**config.mk**
```make
export PLATFORM = ihp-sg13g2
export DESIGN_NAME = retire_arch_map
export DESIGN_NICKNAME = d
export VERILOG_FILES = /design/src/rtl/rv_pkg.sv /design/src/rtl/retire_arch_map_select.sv /design/src/rtl/retire_arch_map.sv
export SDC_FILE = /design/constraint.sdc
export NUM_CORES = 1
export LEC_CHECK = 0
export BUFFER_PORTS_ARGS = -buffer_cell sg13g2_buf_2
export CELL_PAD_IN_SITES_DETAIL_PLACEMENT = 2
export CELL_PAD_IN_SITES_GLOBAL_PLACEMENT = 2
export CORE_MARGIN = 25
export CORE_UTILIZATION = 40
export CTS_CLUSTER_SIZE = 7
export DETAILED_ROUTE_END_ITERATION = 6
export PLACE_DENSITY = 0.95
export SLEW_MARGIN = 20
export SYNTH_ARGS = -nofsm -noshare
export SYNTH_HDL_FRONTEND = slang
export SYNTH_SLANG_ARGS = --single-unit
```
**constraint.sdc**
```tcl
create_clock -name clock -period 7.49 [get_ports clock]
set_input_delay 1.1235 -clock clock [delete_from_list [all_inputs] [get_ports clock]]
set_output_delay 1.1235 -clock clock [all_outputs]
set_load 0.01 [all_outputs]
```
**src/rtl/rv_pkg.sv**
```systemverilog
// Shared types and sizing for the retirement stage and arch map table.
package rv_pkg;

  localparam int N_WAY    = 3;
  localparam int N_ROB    = 32;
  localparam int PRF_SIZE = N_ROB + 32;
  localparam int CDB_BITS = $clog2(PRF_SIZE);
  localparam int RN_W     = $clog2(N_WAY) + 1;
  localparam int N_AREG   = 32;

  typedef logic [CDB_BITS-1:0] phys_tag_t;
  typedef logic [4:0]          arch_reg_t;

  typedef enum logic [1:0] {
    RUN    = 2'd0,
    FLUSH  = 2'd1,
    HALTED = 2'd2
  } retire_state_e;

endpackage

```
**src/rtl/retire_arch_map_select.sv**
```systemverilog
// Retirable-prefix selection: longest valid+complete run from the oldest slot,
// cut just after the first mispredict or halt (that slot still retires).
module retire_arch_map_select
  import rv_pkg::*;
(
  input  logic [N_WAY-1:0] valid,
  input  logic [N_WAY-1:0] complete,
  input  logic [N_WAY-1:0] mispredict,
  input  logic [N_WAY-1:0] halt,
  output logic [RN_W-1:0]  count,
  output logic [N_WAY-1:0] mask,
  output logic             ends_mispredict,
  output logic             ends_halt
);

  logic stop;

  always_comb begin
    count           = '0;
    mask            = '0;
    ends_mispredict = 1'b0;
    ends_halt       = 1'b0;
    stop            = 1'b0;
    for (int k = 0; k < N_WAY; k++) begin
      if (!stop && valid[k] && complete[k]) begin
        mask[k] = 1'b1;
        count   = count + 1'b1;
        // A slot flagged both ways is treated as a halt.
        if (halt[k]) begin
          ends_halt = 1'b1;
          stop      = 1'b1;
        end else if (mispredict[k]) begin
          ends_mispredict = 1'b1;
          stop            = 1'b1;
        end
      end else begin
        stop = 1'b1;
      end
    end
  end

endmodule

```
**src/rtl/retire_arch_map.sv**
```systemverilog
// In-order retirement stage with architectural RAT, freed-tag return,
// mispredict flush pulse and sticky halt.
module retire_arch_map
  import rv_pkg::*;
(
  input  logic                        clock,
  input  logic                        reset,
  input  logic      [N_WAY-1:0]       head_valid,
  input  logic      [N_WAY-1:0]       head_complete,
  input  phys_tag_t [N_WAY-1:0]       head_T,
  input  phys_tag_t [N_WAY-1:0]       head_Told,
  input  arch_reg_t [N_WAY-1:0]       head_areg,
  input  logic      [N_WAY-1:0]       head_mispredict,
  input  logic      [N_WAY-1:0]       head_halt,
  output logic      [RN_W-1:0]        retire_num,
  output phys_tag_t [N_WAY-1:0]       rob_told,
  output logic                        flush,
  output phys_tag_t [N_AREG-1:0]      arch_map,
  output logic                        halted
);

  retire_state_e state, state_next;

  logic [RN_W-1:0]  sel_count;
  logic [N_WAY-1:0] sel_mask;
  logic             sel_mispredict;
  logic             sel_halt;
  logic [N_WAY-1:0] ret_mask;
  phys_tag_t [N_WAY-1:0] told_next;
  logic [$clog2(N_WAY)-1:0] told_idx;

  retire_arch_map_select u_select (
    .valid           (head_valid),
    .complete        (head_complete),
    .mispredict      (head_mispredict),
    .halt            (head_halt),
    .count           (sel_count),
    .mask            (sel_mask),
    .ends_mispredict (sel_mispredict),
    .ends_halt       (sel_halt)
  );

  always_ff @(posedge clock or posedge reset) begin
    if (reset) state <= RUN;
    else       state <= state_next;
  end

  always_comb begin
    state_next = state;
    case (state)
      RUN: begin
        if (sel_halt)            state_next = HALTED;
        else if (sel_mispredict) state_next = FLUSH;
      end
      FLUSH:   state_next = RUN;
      HALTED:  state_next = HALTED;
      default: state_next = RUN;
    endcase
  end

  always_comb begin
    retire_num = (state == RUN) ? sel_count : '0;
    ret_mask   = (state == RUN) ? sel_mask  : '0;
    flush      = (state == FLUSH);
    halted     = (state == HALTED);
  end

  // Compact the nonzero Told tags of retiring slots toward lane 0.
  always_comb begin
    told_next = '0;
    told_idx  = '0;
    for (int k = 0; k < N_WAY; k++) begin
      if (ret_mask[k] && head_Told[k] != '0) begin
        told_next[told_idx] = head_Told[k];
        told_idx            = told_idx + 1'b1;
      end
    end
  end

  always_ff @(posedge clock or posedge reset) begin
    if (reset) rob_told <= '0;
    else       rob_told <= told_next;
  end

  // Slots are applied oldest first so the youngest writer of an areg wins.
  always_ff @(posedge clock or posedge reset) begin
    if (reset) begin
      for (int i = 0; i < N_AREG; i++) arch_map[i] <= phys_tag_t'(i);
    end else begin
      for (int k = 0; k < N_WAY; k++) begin
        if (ret_mask[k] && head_T[k] != '0 && head_areg[k] != '0)
          arch_map[head_areg[k]] <= head_T[k];
      end
    end
  end

endmodule

```
# Word level (Yosys, flattened, before mapping)
# Cells that the tools add are included.
[totals] word_cells=137 input_bits=65 output_inout_bits=215 ff_bits=212
[classes] order_cmp=10 reduce_logical=31 eq_ne=3 n_mux=54 n_addsub=3
[ops] operator="$bwmux W192" count=3
[ops] operator="$mux W192" count=3
[ops] operator="$demux W6 S5" count=3
[ops] operator="$bwmux W18" count=2
[ops] operator="$mux W18" count=2
[ops] operator="$mux W6" count=6
[ops] operator="$reduce_bool A6 Y1" count=6
[ops] operator="$mux W1" count=25
[ops] operator="$demux W6 S2" count=2
[ops] operator="$logic_and A1 B1 Y1" count=19
[ops] operator="$lt A5 B6 Y1 const B" count=3
[ops] operator="$ge A5 B1 Y1 const B" count=3
[ops] operator="$reduce_bool A5 Y1" count=3
[ops] operator="$mux W3" count=4
[ops] operator="$add A3 B1 Y3 const B" count=2
[ops] operator="$lt A2 B3 Y1 const B" count=2
[ops] operator="$mux W2" count=3
[ops] operator="$ge A2 B1 Y1 const B" count=2
[ops] operator="$pmux W2 S2" count=1
[ops] operator="$ne A3 B3 Y1 const B" count=1
[ops] operator="$add A2 B1 Y2 const B" count=1
[ops] operator="$eq A2 B1 Y1 const B" count=1
[ops] operator="$eq A2 B2 Y1 const B" count=1
[ops] operator="$logic_not A1 Y1" count=2
[ops] operator="$logic_not A2 Y1" count=1

# Longest topological paths before layout
# Gate-level depths: netlist (run 1).
[depth] word_depth=22 ltp_mapped=12 mapped_depth_nobuf=6

# Modules after synthesis
# Synthesis (run 1) repeated with hierarchy kept, for this count alone.
[hier_totals] cells_unflattened=1550 hier_area_um2=23625.2
[by_module_without_submodules] mod="retire_arch_map" area_per_inst_um2=23398.4 instances=1 cells_per_inst=1526 seq_area_each_um2=10091.7
[by_module_without_submodules] mod="retire_arch_map_select" area_per_inst_um2=226.8 instances=1 cells_per_inst=24 seq_area_each_um2=0.0

# Worst setup path before layout (run 1)
# Ideal clock, no wire load.
[synth_path] path_type="input port to output port" from="in head_mispredict[1]" to="out retire_num[0]" arrival_time_ns=1.916 cell_stages=8 n_path_buf=4 required_time_ns=6.366 setup_slack_ns=4.450 path_cell_list="nand3b_1 > or3_1 > buf_4 > buf_8 > buf_8 > nor2_1 > buf_2 > or2_1"
[synth_between] elab_chain_cells=8
[synth_rtl] element="start: declaration" line="retire_arch_map.sv:13" text="input logic [N_WAY-1:0] head_mispredict,"
[synth_rtl] element="$mux W1" line="retire_arch_map_select.sv:32" text="end else if (mispredict[k]) begin"
[synth_rtl] element="$mux W1" line="retire_arch_map_select.sv:29" text="if (halt[k]) begin"
[synth_rtl] element="$mux W1" line="retire_arch_map_select.sv:25" text="if (!stop && valid[k] && complete[k]) begin"
[synth_rtl] element="$logic_not A1 Y1" line="retire_arch_map_select.sv:25"
[synth_rtl] element="$logic_and A1 B1 Y1 (2 in a row)" line="retire_arch_map_select.sv:25"
[synth_rtl] element="$mux W3" line="retire_arch_map_select.sv:25"
[synth_rtl] element="$mux W3" line="retire_arch_map.sv:62" text="retire_num = (state == RUN) ? sel_count : '0;"
[synth_rtl] element="end: declaration" line="retire_arch_map.sv:15" text="output logic [RN_W-1:0] retire_num,"
# No other way between the ends.

# Final worst setup path (run 1)
[layout_path] from="in head_complete[0]" to="out retire_num[0]"
[layout_between] elab_chain_cells=11 elab_cells_between_ends=17 classes_between="add/sub (2); mux (8); reduce/logical (7)"
[layout_rtl] element="start: declaration" line="retire_arch_map.sv:9" text="input logic [N_WAY-1:0] head_complete,"
[layout_rtl] element="$logic_and A1 B1 Y1 (*)" line="retire_arch_map_select.sv:25"
[layout_rtl] element="branches (longest 8 deep; another with $add A3 B1 Y3)"
[layout_rtl] element="$mux W3 (*)" line="retire_arch_map_select.sv:25"
[layout_rtl] element="$mux W3 (*)" line="retire_arch_map.sv:62"
# Every way passes the cells marked *.

==> metrics, run 1 <==
detail-routed via count per cell 7.753; worst-case clock buffer depth 3; post-cts resize count 0; Min-Delay Path Class register to register; crit path capture type primary output; DRT Pass-1 Iters 5; DRC Markers 0; FMAX 268.6 MHz; Final Cycle Share 0.4971; vias in the first global route 15260; Nets 2044; area leader, netlist dfrbpq_1; Initial Util 0.4049; initial antenna violation count 0; port bufs 272; Crit path top cell by count buf_2; H-tree levels 3; most frequent cells after synthesis dfrbpq_1 (206), nor2_1 (205), mux2_1 (159); io pins 280; Worst-Skew Late Latency 0.30 ns; clock skew 0.007571 ns; P_leak 2344 nW; CP startpoint kind input port; vias after detailed routing 15350; CTS tree built; largest net degree at the start of global routing 9; antenna-violating nets left 0; Fin. Hold Viols 0; dpl hpwl 78920 um; global route overflow 0; Slowest-stage cell, CP nor2_1; root buffer cell buf_8; Yosys reg bits 206; CP cell instances buf_2, nand2_2, or4_1, buf_1, nor2_1, or2_1, buf_2; register area share after synthesis 0.3854; wire length on Metal2 47910 um; top cells by area, synth dfrbpq_1 (39%), mux2_1 (11%), a221oi_1 (6.3%); Slew Viols, Final 0; initial DRC count 1495; Area Overhead vs Synth 10.44%; number of cells produced by synthesis 1769; Num CTS Buffers 39; diode count 0; CP Max Fanout 8; critical path class input port to primary output; post-synth cell types 34; Tmin final 3.723 ns; Hold Buf Count CTS 0; max-fanout violation count 0; area fraction of the dominant cell type after synthesis 0.3854; global-route wire length before repair 141100 um; share of cells above drive strength 1 0.1818; Avg Cell Area, Syn 14.80 sq um; top_reg_cell synth dfrbpq_1; # rows 67; Clk pin slew, worst setup/hold paths 0.02 ns; CP peak stage delay 0.40 ns; TNS Setup 0 ns; post-CTS setup buffer count 0; WL/cell 50.87 um; power per cell area 100.7 nW/um^2; Die H 305.9 um; final setup fails 0; unrepaired setup endpoints after global routing false; routed wl Metal3 44300 um; wire length on Metal4 7789 um; Yosys warning total 1; Die ar. 93550 sq um; Sink Count 206; most frequent cell after synthesis dfrbpq_1; die outline width 305.9 um; Relative slew margins 0.5957; Routed WL 100700 um; RePlAce Congestion 0.6129; Pwr Total 2.912 mW; Max Cap Violations 0; Core ar. 64670 sq um; Total GRT Usage 0.1370; worst vdd ir 4.107 mV; worst slew pin tran 1.014 ns; crit path DAT 2.60 ns; Critical Path RT 6.37 ns; Mapped Area 26190 sq um; status completed; n_taps 0
==> path summary, 6_finish.rpt <==
check | cells after the start | slack, ns | to | start
setup / recovery | 7 | 3.77 | retire_num[0] | head_complete[0]
hold reg to reg | 2 | 0.29 | arch_map[90] | arch_map[90]
hold / removal | 2 | 0.29 | arch_map[90] | arch_map[90]
min in group asynchronous | 2 | 1.14 | arch_map[35] | reset
setup reg to reg | 6 | 4.66 | arch_map[156] | state[0]
max in group asynchronous | 8 | 4.76 | arch_map[104] | reset
==> placed cells by master (no fill, tap or decap), types with 45 or more instances in the layout <==
cell type	netlist	routed
a21oi_1	55	55
o21ai_1	79	79
nand2_1	154	154
nor3_1	67	67
inv_1	124	124
nor2_1	205	205
dfrbpq_1	206	206
a221oi_1	114	114
mux2_1	159	159
buf_1	105	153
nand3_1	55	55
buf_2	108	272
and2_1	45	45
==> logic make-up (layout without fill, tap and decap cells) <==
logic type,count (synthesis),count (layout),share of synthesized area
buffers and inverters,386,591,0.1236
AOI/OAI and AO/OA,301,301,0.1326
and+or+nand+nor,715,715,0.2474
muxes,159,159,0.1102
xor gates and xnor gates,1,1,0.0005543
other,1,7,0.0002772
DFF,206,206,0.3854
==> worst max-delay path: cells and delay by family <==
family                 cells  cell delay, ns
buffers and inverters      3            0.39
AND/OR/NAND/NOR            4            1.08
==> power breakdown <==
group / internal [mW] / switching (mW)
Clock: 0.709 / 0.382
Sequential: 1.54 / 0.0247
Combinational: 0.0826 / 0.169
Total: 2.33 / 0.576
==> final cells by class <==
type,count,area (sq um)
Inverter,124,675.0
Timing Repair Buffer,425,3578
Multi-Input combinational cell,1176,12850
Tie cell,7,50.80
Clock buffer,41,1664
Fill cell,4263,35750
Clock inverter,1,10.89
Sequential cell,206,10090
==> registers in the layout, indices dropped and copies added (netlist names) <==
register / cells
rob_told: 18
state: 2
arch_map: 186
==> routing by layer <==
metal	GRT usage	vias up	share of wire
Metal5	0.001025	-	0.0073
Metal4	0.01340	67	0.077
Metal3	0.2165	906	0.44
Metal2	0.3295	7714	0.48
Metal1	-	6663	-
==> stage by stage <==
step | cells | worst slack (ns) | utilization | hold slack (ns) | area [sq um]
after CTS | 1980 | 3.819 | 0.4472 | 0.2860 | 28920
final | 1980 | 3.767 | 0.4472 | 0.2856 | 28920
after global placement | 1938 | 3.894 | 0.4213 | 0.2737 | 27250
after global routing | 1980 | 3.743 | 0.4472 | 0.2961 | 28920
after detailed placement | 1938 | 3.813 | 0.4213 | 0.2792 | 27250
after floorplan | 1775 | 2.668 | - | 0.2623 | 26230
Note: power is estimated with default switching activity, not from simulation.
==> run 2, diff against run 1 <==
--- a/config.mk
+++ b/config.mk
@@ -9,10 +9,10 @@
 export CELL_PAD_IN_SITES_DETAIL_PLACEMENT = 2
 export CELL_PAD_IN_SITES_GLOBAL_PLACEMENT = 2
 export CORE_MARGIN = 25
-export CORE_UTILIZATION = 40
+export CORE_UTILIZATION = 33
 export CTS_CLUSTER_SIZE = 7
 export DETAILED_ROUTE_END_ITERATION = 6
-export PLACE_DENSITY = 0.95
+export PLACE_DENSITY = 0.85
 export SLEW_MARGIN = 20
 export SYNTH_ARGS = -nofsm -noshare
 export SYNTH_HDL_FRONTEND = slang
==> constraint.sdc (replaced) <==
create_clock -name clock -period 3.1 [get_ports clock]
set_input_delay 0.465 -clock clock [delete_from_list [all_inputs] [get_ports clock]]
set_output_delay 0.465 -clock clock [all_outputs]
set_load 0.01 [all_outputs]
==> run 2 against run 1 <==
  * Wire length about the same
  * Clock power increased to 2.6 times the previous value
  * Non-clock buffer count increased by 27
  * Hold slack got worse by 0.0039 ns
  * Combinational power increased by 140%
  * Sequential cell count unchanged
  * Sequential share of layout area decreased by 0.47 points
  * Largest power group unchanged
  * Highest routed layer unchanged
==> metrics, run 2 (synthesized netlist as in run 1, its figures left out) <==
hold_ws 0.2816 ns; Routed WL 100700 um; worst slew pin tran 0.7024 ns; n_taps 0; Max Cap Violations 0; Total GRT Usage 0.1149; CP cell instances buf_2, nand2_2, nor4_2, buf_1, buf_1, nand4_1, buf_1, nor2_1, a221oi_1, a21oi_1; DRT Pass-1 Iters 5; vias in the first global route 15270; WL/cell 50.17 um; Tmin final 2.451 ns; post-route cell area 29320 sq um; Post-DP Area 27450 sq um; power per cell area 247.8 nW/um^2; Fin. Hold Viols 0; Die ar. 110000 sq um; initial antenna violation count 0; most frequent cells in the layout buf_2 (274), dfrbpq_1 (206), nor2_1 (205); Critical Path RT 3.22 ns; post-CTS setup buffer count 0; Worst-Skew Late Latency 0.26 ns; worst path bufs/invs 4; P_leak 3182 nW; CP Max Fanout 8; CTS tree built; Sink Count 206; Area Overhead vs Synth 11.96%; diode count 0; max-fanout violation count 0; post-cts resize count 0; crit path DAT 2.57 ns; Hold Buf Count CTS 0; Crit path top cell by count buf_1; status completed; Relative slew margins 0.7199; root buffer cell buf_16; share of cells above drive strength 1 0.1809; Initial Util 0.3334; crit path capture type register; RePlAce Congestion 0.5816; # rows 74; vias after detailed routing 15170; clock skew 0.003172 ns; unrepaired setup endpoints after global routing false; Min-Delay Path Class register to register; Biggest register arch_map; Slowest-stage cell, CP nand4_1; global route overflow 0; detail-routed via count per cell 7.557; die outline width 331.7 um; worst vdd ir 9.092 mV; TNS Setup 0 ns; FMAX 408.0 MHz; antenna-violating nets left 0; Num CTS Buffers 39; Largest regs arch_map x186, rob_told x18, state x2; max FFs per register 186; Die H 331.7 um; DRC Markers 0; Final Cycle Share 0.7907; Clk pin slew, worst setup/hold paths 0.02 ns; initial DRC count 1175; CP delay by family, top simple AND/OR/NAND/NOR gates; dpl hpwl 80190 um; Slew Viols, Final 0; critical path class input port to register; global-route wire length before repair 139900 um; largest net degree at the start of global routing 9; CP peak stage delay 0.60 ns; port bufs 272; worst-case clock buffer depth 3; CP startpoint kind input port; # fillers 5375; H-tree levels 3; io pins 280; Core ar. 78550 sq um; Nets 2071; commonest non-fill, non-tap cell in the layout buf_2; final setup fails 0
==> run 2: changes by cell type in the layout (fill, tap and decap cells not counted) <==
cell    change
buf_1      +25
buf_8       -9
inv_2       +1
inv_1       -1
buf_2       +2
buf_16      +9
==> run 2: metal layers <==
layer / track usage / routed length (um)
Metal2: 0.2752 / 48410
Metal3: 0.1832 / 44650
Metal4: 0.01111 / 7308
Metal5: 0.0001537 / 330
==> run 2: path summary, 6_finish.rpt <==
check,from,endpoint,slack [ns],cells past startpoint
worst min register to register,arch_map[84],arch_map[84],0.28,2
worst max register to register,state[0],arch_map[100],0.70,8
min in group asynchronous,reset,arch_map[96],0.66,3
worst min-delay path,arch_map[84],arch_map[84],0.28,2
max in group asynchronous,reset,arch_map[14],1.64,6
worst max-delay path,head_complete[0],arch_map[122],0.65,10
==> run 2: area by class of cell <==
type | count | area, sq um | area share
Clock buffer | 41 | 1860 | 0.06343
Clock inverter | 1 | 10.89 | 0.0003713
Tie cell | 7 | 50.80 | 0.001733
Multi-Input combinational cell | 1176 | 12850 | 0.4383
Inverter | 124 | 676.8 | 0.02308
Sequential cell | 206 | 10090 | 0.3442
Timing Repair Buffer | 452 | 3778 | 0.1288
==> run 2: report_power, final <==
part,switching [mW],internal (mW),total [mW]
Combinational,0.410,0.201,0.611
Clock,0.939,1.93,2.87
Sequential,0.0574,3.73,3.79
Total,1.41,5.86,7.27
==> run 2: worst register-to-register path: stages, from the launching register on <==
cell and delay (ns):
dfrbpq_1 0.29, or2_1 0.31, or3_1 0.26, buf_1 0.27, buf_1 0.26, nor4_2 0.15
a221oi_1 0.48, a22oi_1 0.18, o21ai_1 0.06
==> run 2: per-stage QoR <==
stage	setup slack, ns	util	cells	total power, mW
after global placement	0.6524	0.3495	1965	4.392
after CTS	0.7089	0.3733	2007	7.253
after global routing	0.5812	0.3733	2007	7.411
after floorplan	0.6556	-	1775	4.106
final	0.6488	0.3733	2007	7.265
after detailed placement	0.5803	0.3495	1965	4.414
==> run 3, diff against run 2 <==
--- a/config.mk
+++ b/config.mk
@@ -9,10 +9,10 @@
 export CELL_PAD_IN_SITES_DETAIL_PLACEMENT = 2
 export CELL_PAD_IN_SITES_GLOBAL_PLACEMENT = 2
 export CORE_MARGIN = 25
-export CORE_UTILIZATION = 33
+export CORE_UTILIZATION = 37
 export CTS_CLUSTER_SIZE = 7
 export DETAILED_ROUTE_END_ITERATION = 6
-export PLACE_DENSITY = 0.85
+export PLACE_DENSITY = 0.9
 export SLEW_MARGIN = 20
 export SYNTH_ARGS = -nofsm -noshare
 export SYNTH_HDL_FRONTEND = slang
==> constraint.sdc (replaced) <==
create_clock -name clock -period 2.3 [get_ports clock]
set_input_delay 0.345 -clock clock [delete_from_list [all_inputs] [get_ports clock]]
set_output_delay 0.345 -clock clock [all_outputs]
set_load 0.01 [all_outputs]
==> run 3 against run 2 <==
  * Wire length down 0.30%
  * Largest power group unchanged
  * Total power up 31%
  * Setup slack worse by 0.57 ns
  * Register-to-register slack worse by 0.63 ns
  * Critical endpoint is now arch_map[78]
  * Sequential power up 35%
  * Global-route usage up 1.3 points
==> metrics, run 3 (synthesized netlist as in run 1, its figures left out) <==
CP startpoint kind register; power per cell area 320.9 nW/um^2; die outline width 316.0 um; Final Non-Filler Cells 2060; status completed; H-tree levels 3; clock skew 0.01121 ns; Routed WL 100400 um; antenna-violating nets left 0; port bufs 272; Critical Path RT 2.46 ns; initial antenna violation count 0; worst slew pin tran 0.6017 ns; most frequent cells in the layout buf_2 (281), buf_1 (222), dfrbpq_1 (206); crit path DAT 2.39 ns; # fillers 4641; Nets 2124; Fin. Hold Viols 0; critical path class register to register; root buffer cell buf_8; io pins 280; largest net degree at the start of global routing 9; crit path capture type register; commonest non-fill, non-tap cell in the layout buf_2; WL/cell 48.73 um; Die H 316.0 um; Biggest register arch_map; max-fanout violation count 0; Area Overhead vs Synth 12.87%; unrepaired setup endpoints after global routing false; DP Cell Count 2018; Relative slew margins 0.7600; Final Cycle Share 0.9675; global route overflow 0; Die ar. 99880 sq um; worst vdd ir 6.375 mV; # rows 69; TNS Setup 0 ns; Max Cap Violations 0; DRC Markers 0; worst-case clock buffer depth 3; share of cells above drive strength 1 0.1806; diode count 0; Total GRT Usage 0.1281; Sink Count 206; vias in the first global route 15510; max FFs per register 186; wire length on Metal4 7266 um; n_taps 0; global-route wire length before repair 140600 um; Largest regs arch_map x186, rob_told x18, state x2; final setup fails 0; Worst-Skew Late Latency 0.31 ns; Min-Delay Path Class input port to register; post-cts resize count 0; dpl hpwl 79560 um; Num CTS Buffers 39; initial DRC count 1444; detail-routed via count per cell 7.556; wire length on Metal2 48040 um; Slew Viols, Final 0; Clk pin slew, worst setup/hold paths 0.02 ns; Hold Buf Count CTS 0; Initial Util 0.3783; CTS tree built; post-CTS setup buffer count 0; Tmin final 2.225 ns; vias after detailed routing 15570; routed wl Metal3 44670 um; DRT Pass-1 Iters 5; Core ar. 69230 sq um; Pwr Total 9.485 mW; RePlAce Congestion 0.6104; FMAX 449.4 MHz; CP Max Fanout 8; P_leak 2585 nW
[run 3: cell count changes in the layout (fill, tap and decap cells not counted), sizes merged]
cell | before | now
buf | 493 | 546
[run 3: power by group]
part	switching, mW	total (mW)	internal [mW]
logic	0.552	0.830	0.278
clock network	1.24	3.55	2.31
registers	0.0792	5.10	5.02
total	1.87	9.49	7.61
[run 3: critical path, cell delays in order, from the launching register on]
cell	delay [ns]
dfrbpq_1	0.27
or2_1	0.16
buf_1	0.20
buf_1	0.21
nor4_1	0.47
buf_1	0.26
buf_1	0.22
a221oi_1	0.14
o21ai_1	0.14
[run 3: worst paths after layout]
path / startpoint / to / slack, ns / cells past startpoint
max: state[0] / arch_map[78] / 0.07 / 8
min: head_Told[8] / rob_told[8] / 0.22 / 3
max reg2reg: state[0] / arch_map[78] / 0.07 / 8
min reg2reg: arch_map[128] / arch_map[128] / 0.29 / 2
max in group asynchronous: reset / arch_map[111] / 1.16 / 5
min in group asynchronous: reset / arch_map[48] / 0.40 / 3
[run 3: metrics by stage]
stage | setup WS [ns] | util | instance area (sq um) | hold WS, ns
detailed placement | 0.03776 | 0.4027 | 27880 | 0.2828
floorplan | 0.7274 | - | 26240 | 0.2623
global placement | 0.1416 | 0.4027 | 27880 | 0.2756
global route | 0.002293 | 0.4269 | 29560 | 0.1830
finish | 0.07477 | 0.4269 | 29560 | 0.2216
CTS | 0.1567 | 0.4269 | 29560 | 0.1868
[run 3: layout make-up]
| type | count | area (sq um) | share of cell area |
|---|---|---|---|
| Multi-Input combinational cell | 1176 | 12850 | 0.4348 |
| Sequential cell | 206 | 10090 | 0.3414 |
| Timing Repair Buffer | 505 | 4208 | 0.1424 |
| Clock buffer | 41 | 1664 | 0.05629 |
| Inverter | 124 | 680.4 | 0.02302 |
| Tie cell | 7 | 50.80 | 0.001719 |
| Clock inverter | 1 | 10.89 | 0.0003683 |
[run 3: routing by layer]
layer / GRT usage / vias to the layer above / share of wire
Metal1: - / 6825 / -
Metal3: 0.2032 / 878 / 0.44
Metal4: 0.01151 / 50 / 0.072
Metal2: 0.3093 / 7812 / 0.48
Metal5: 0 / - / 0.0041
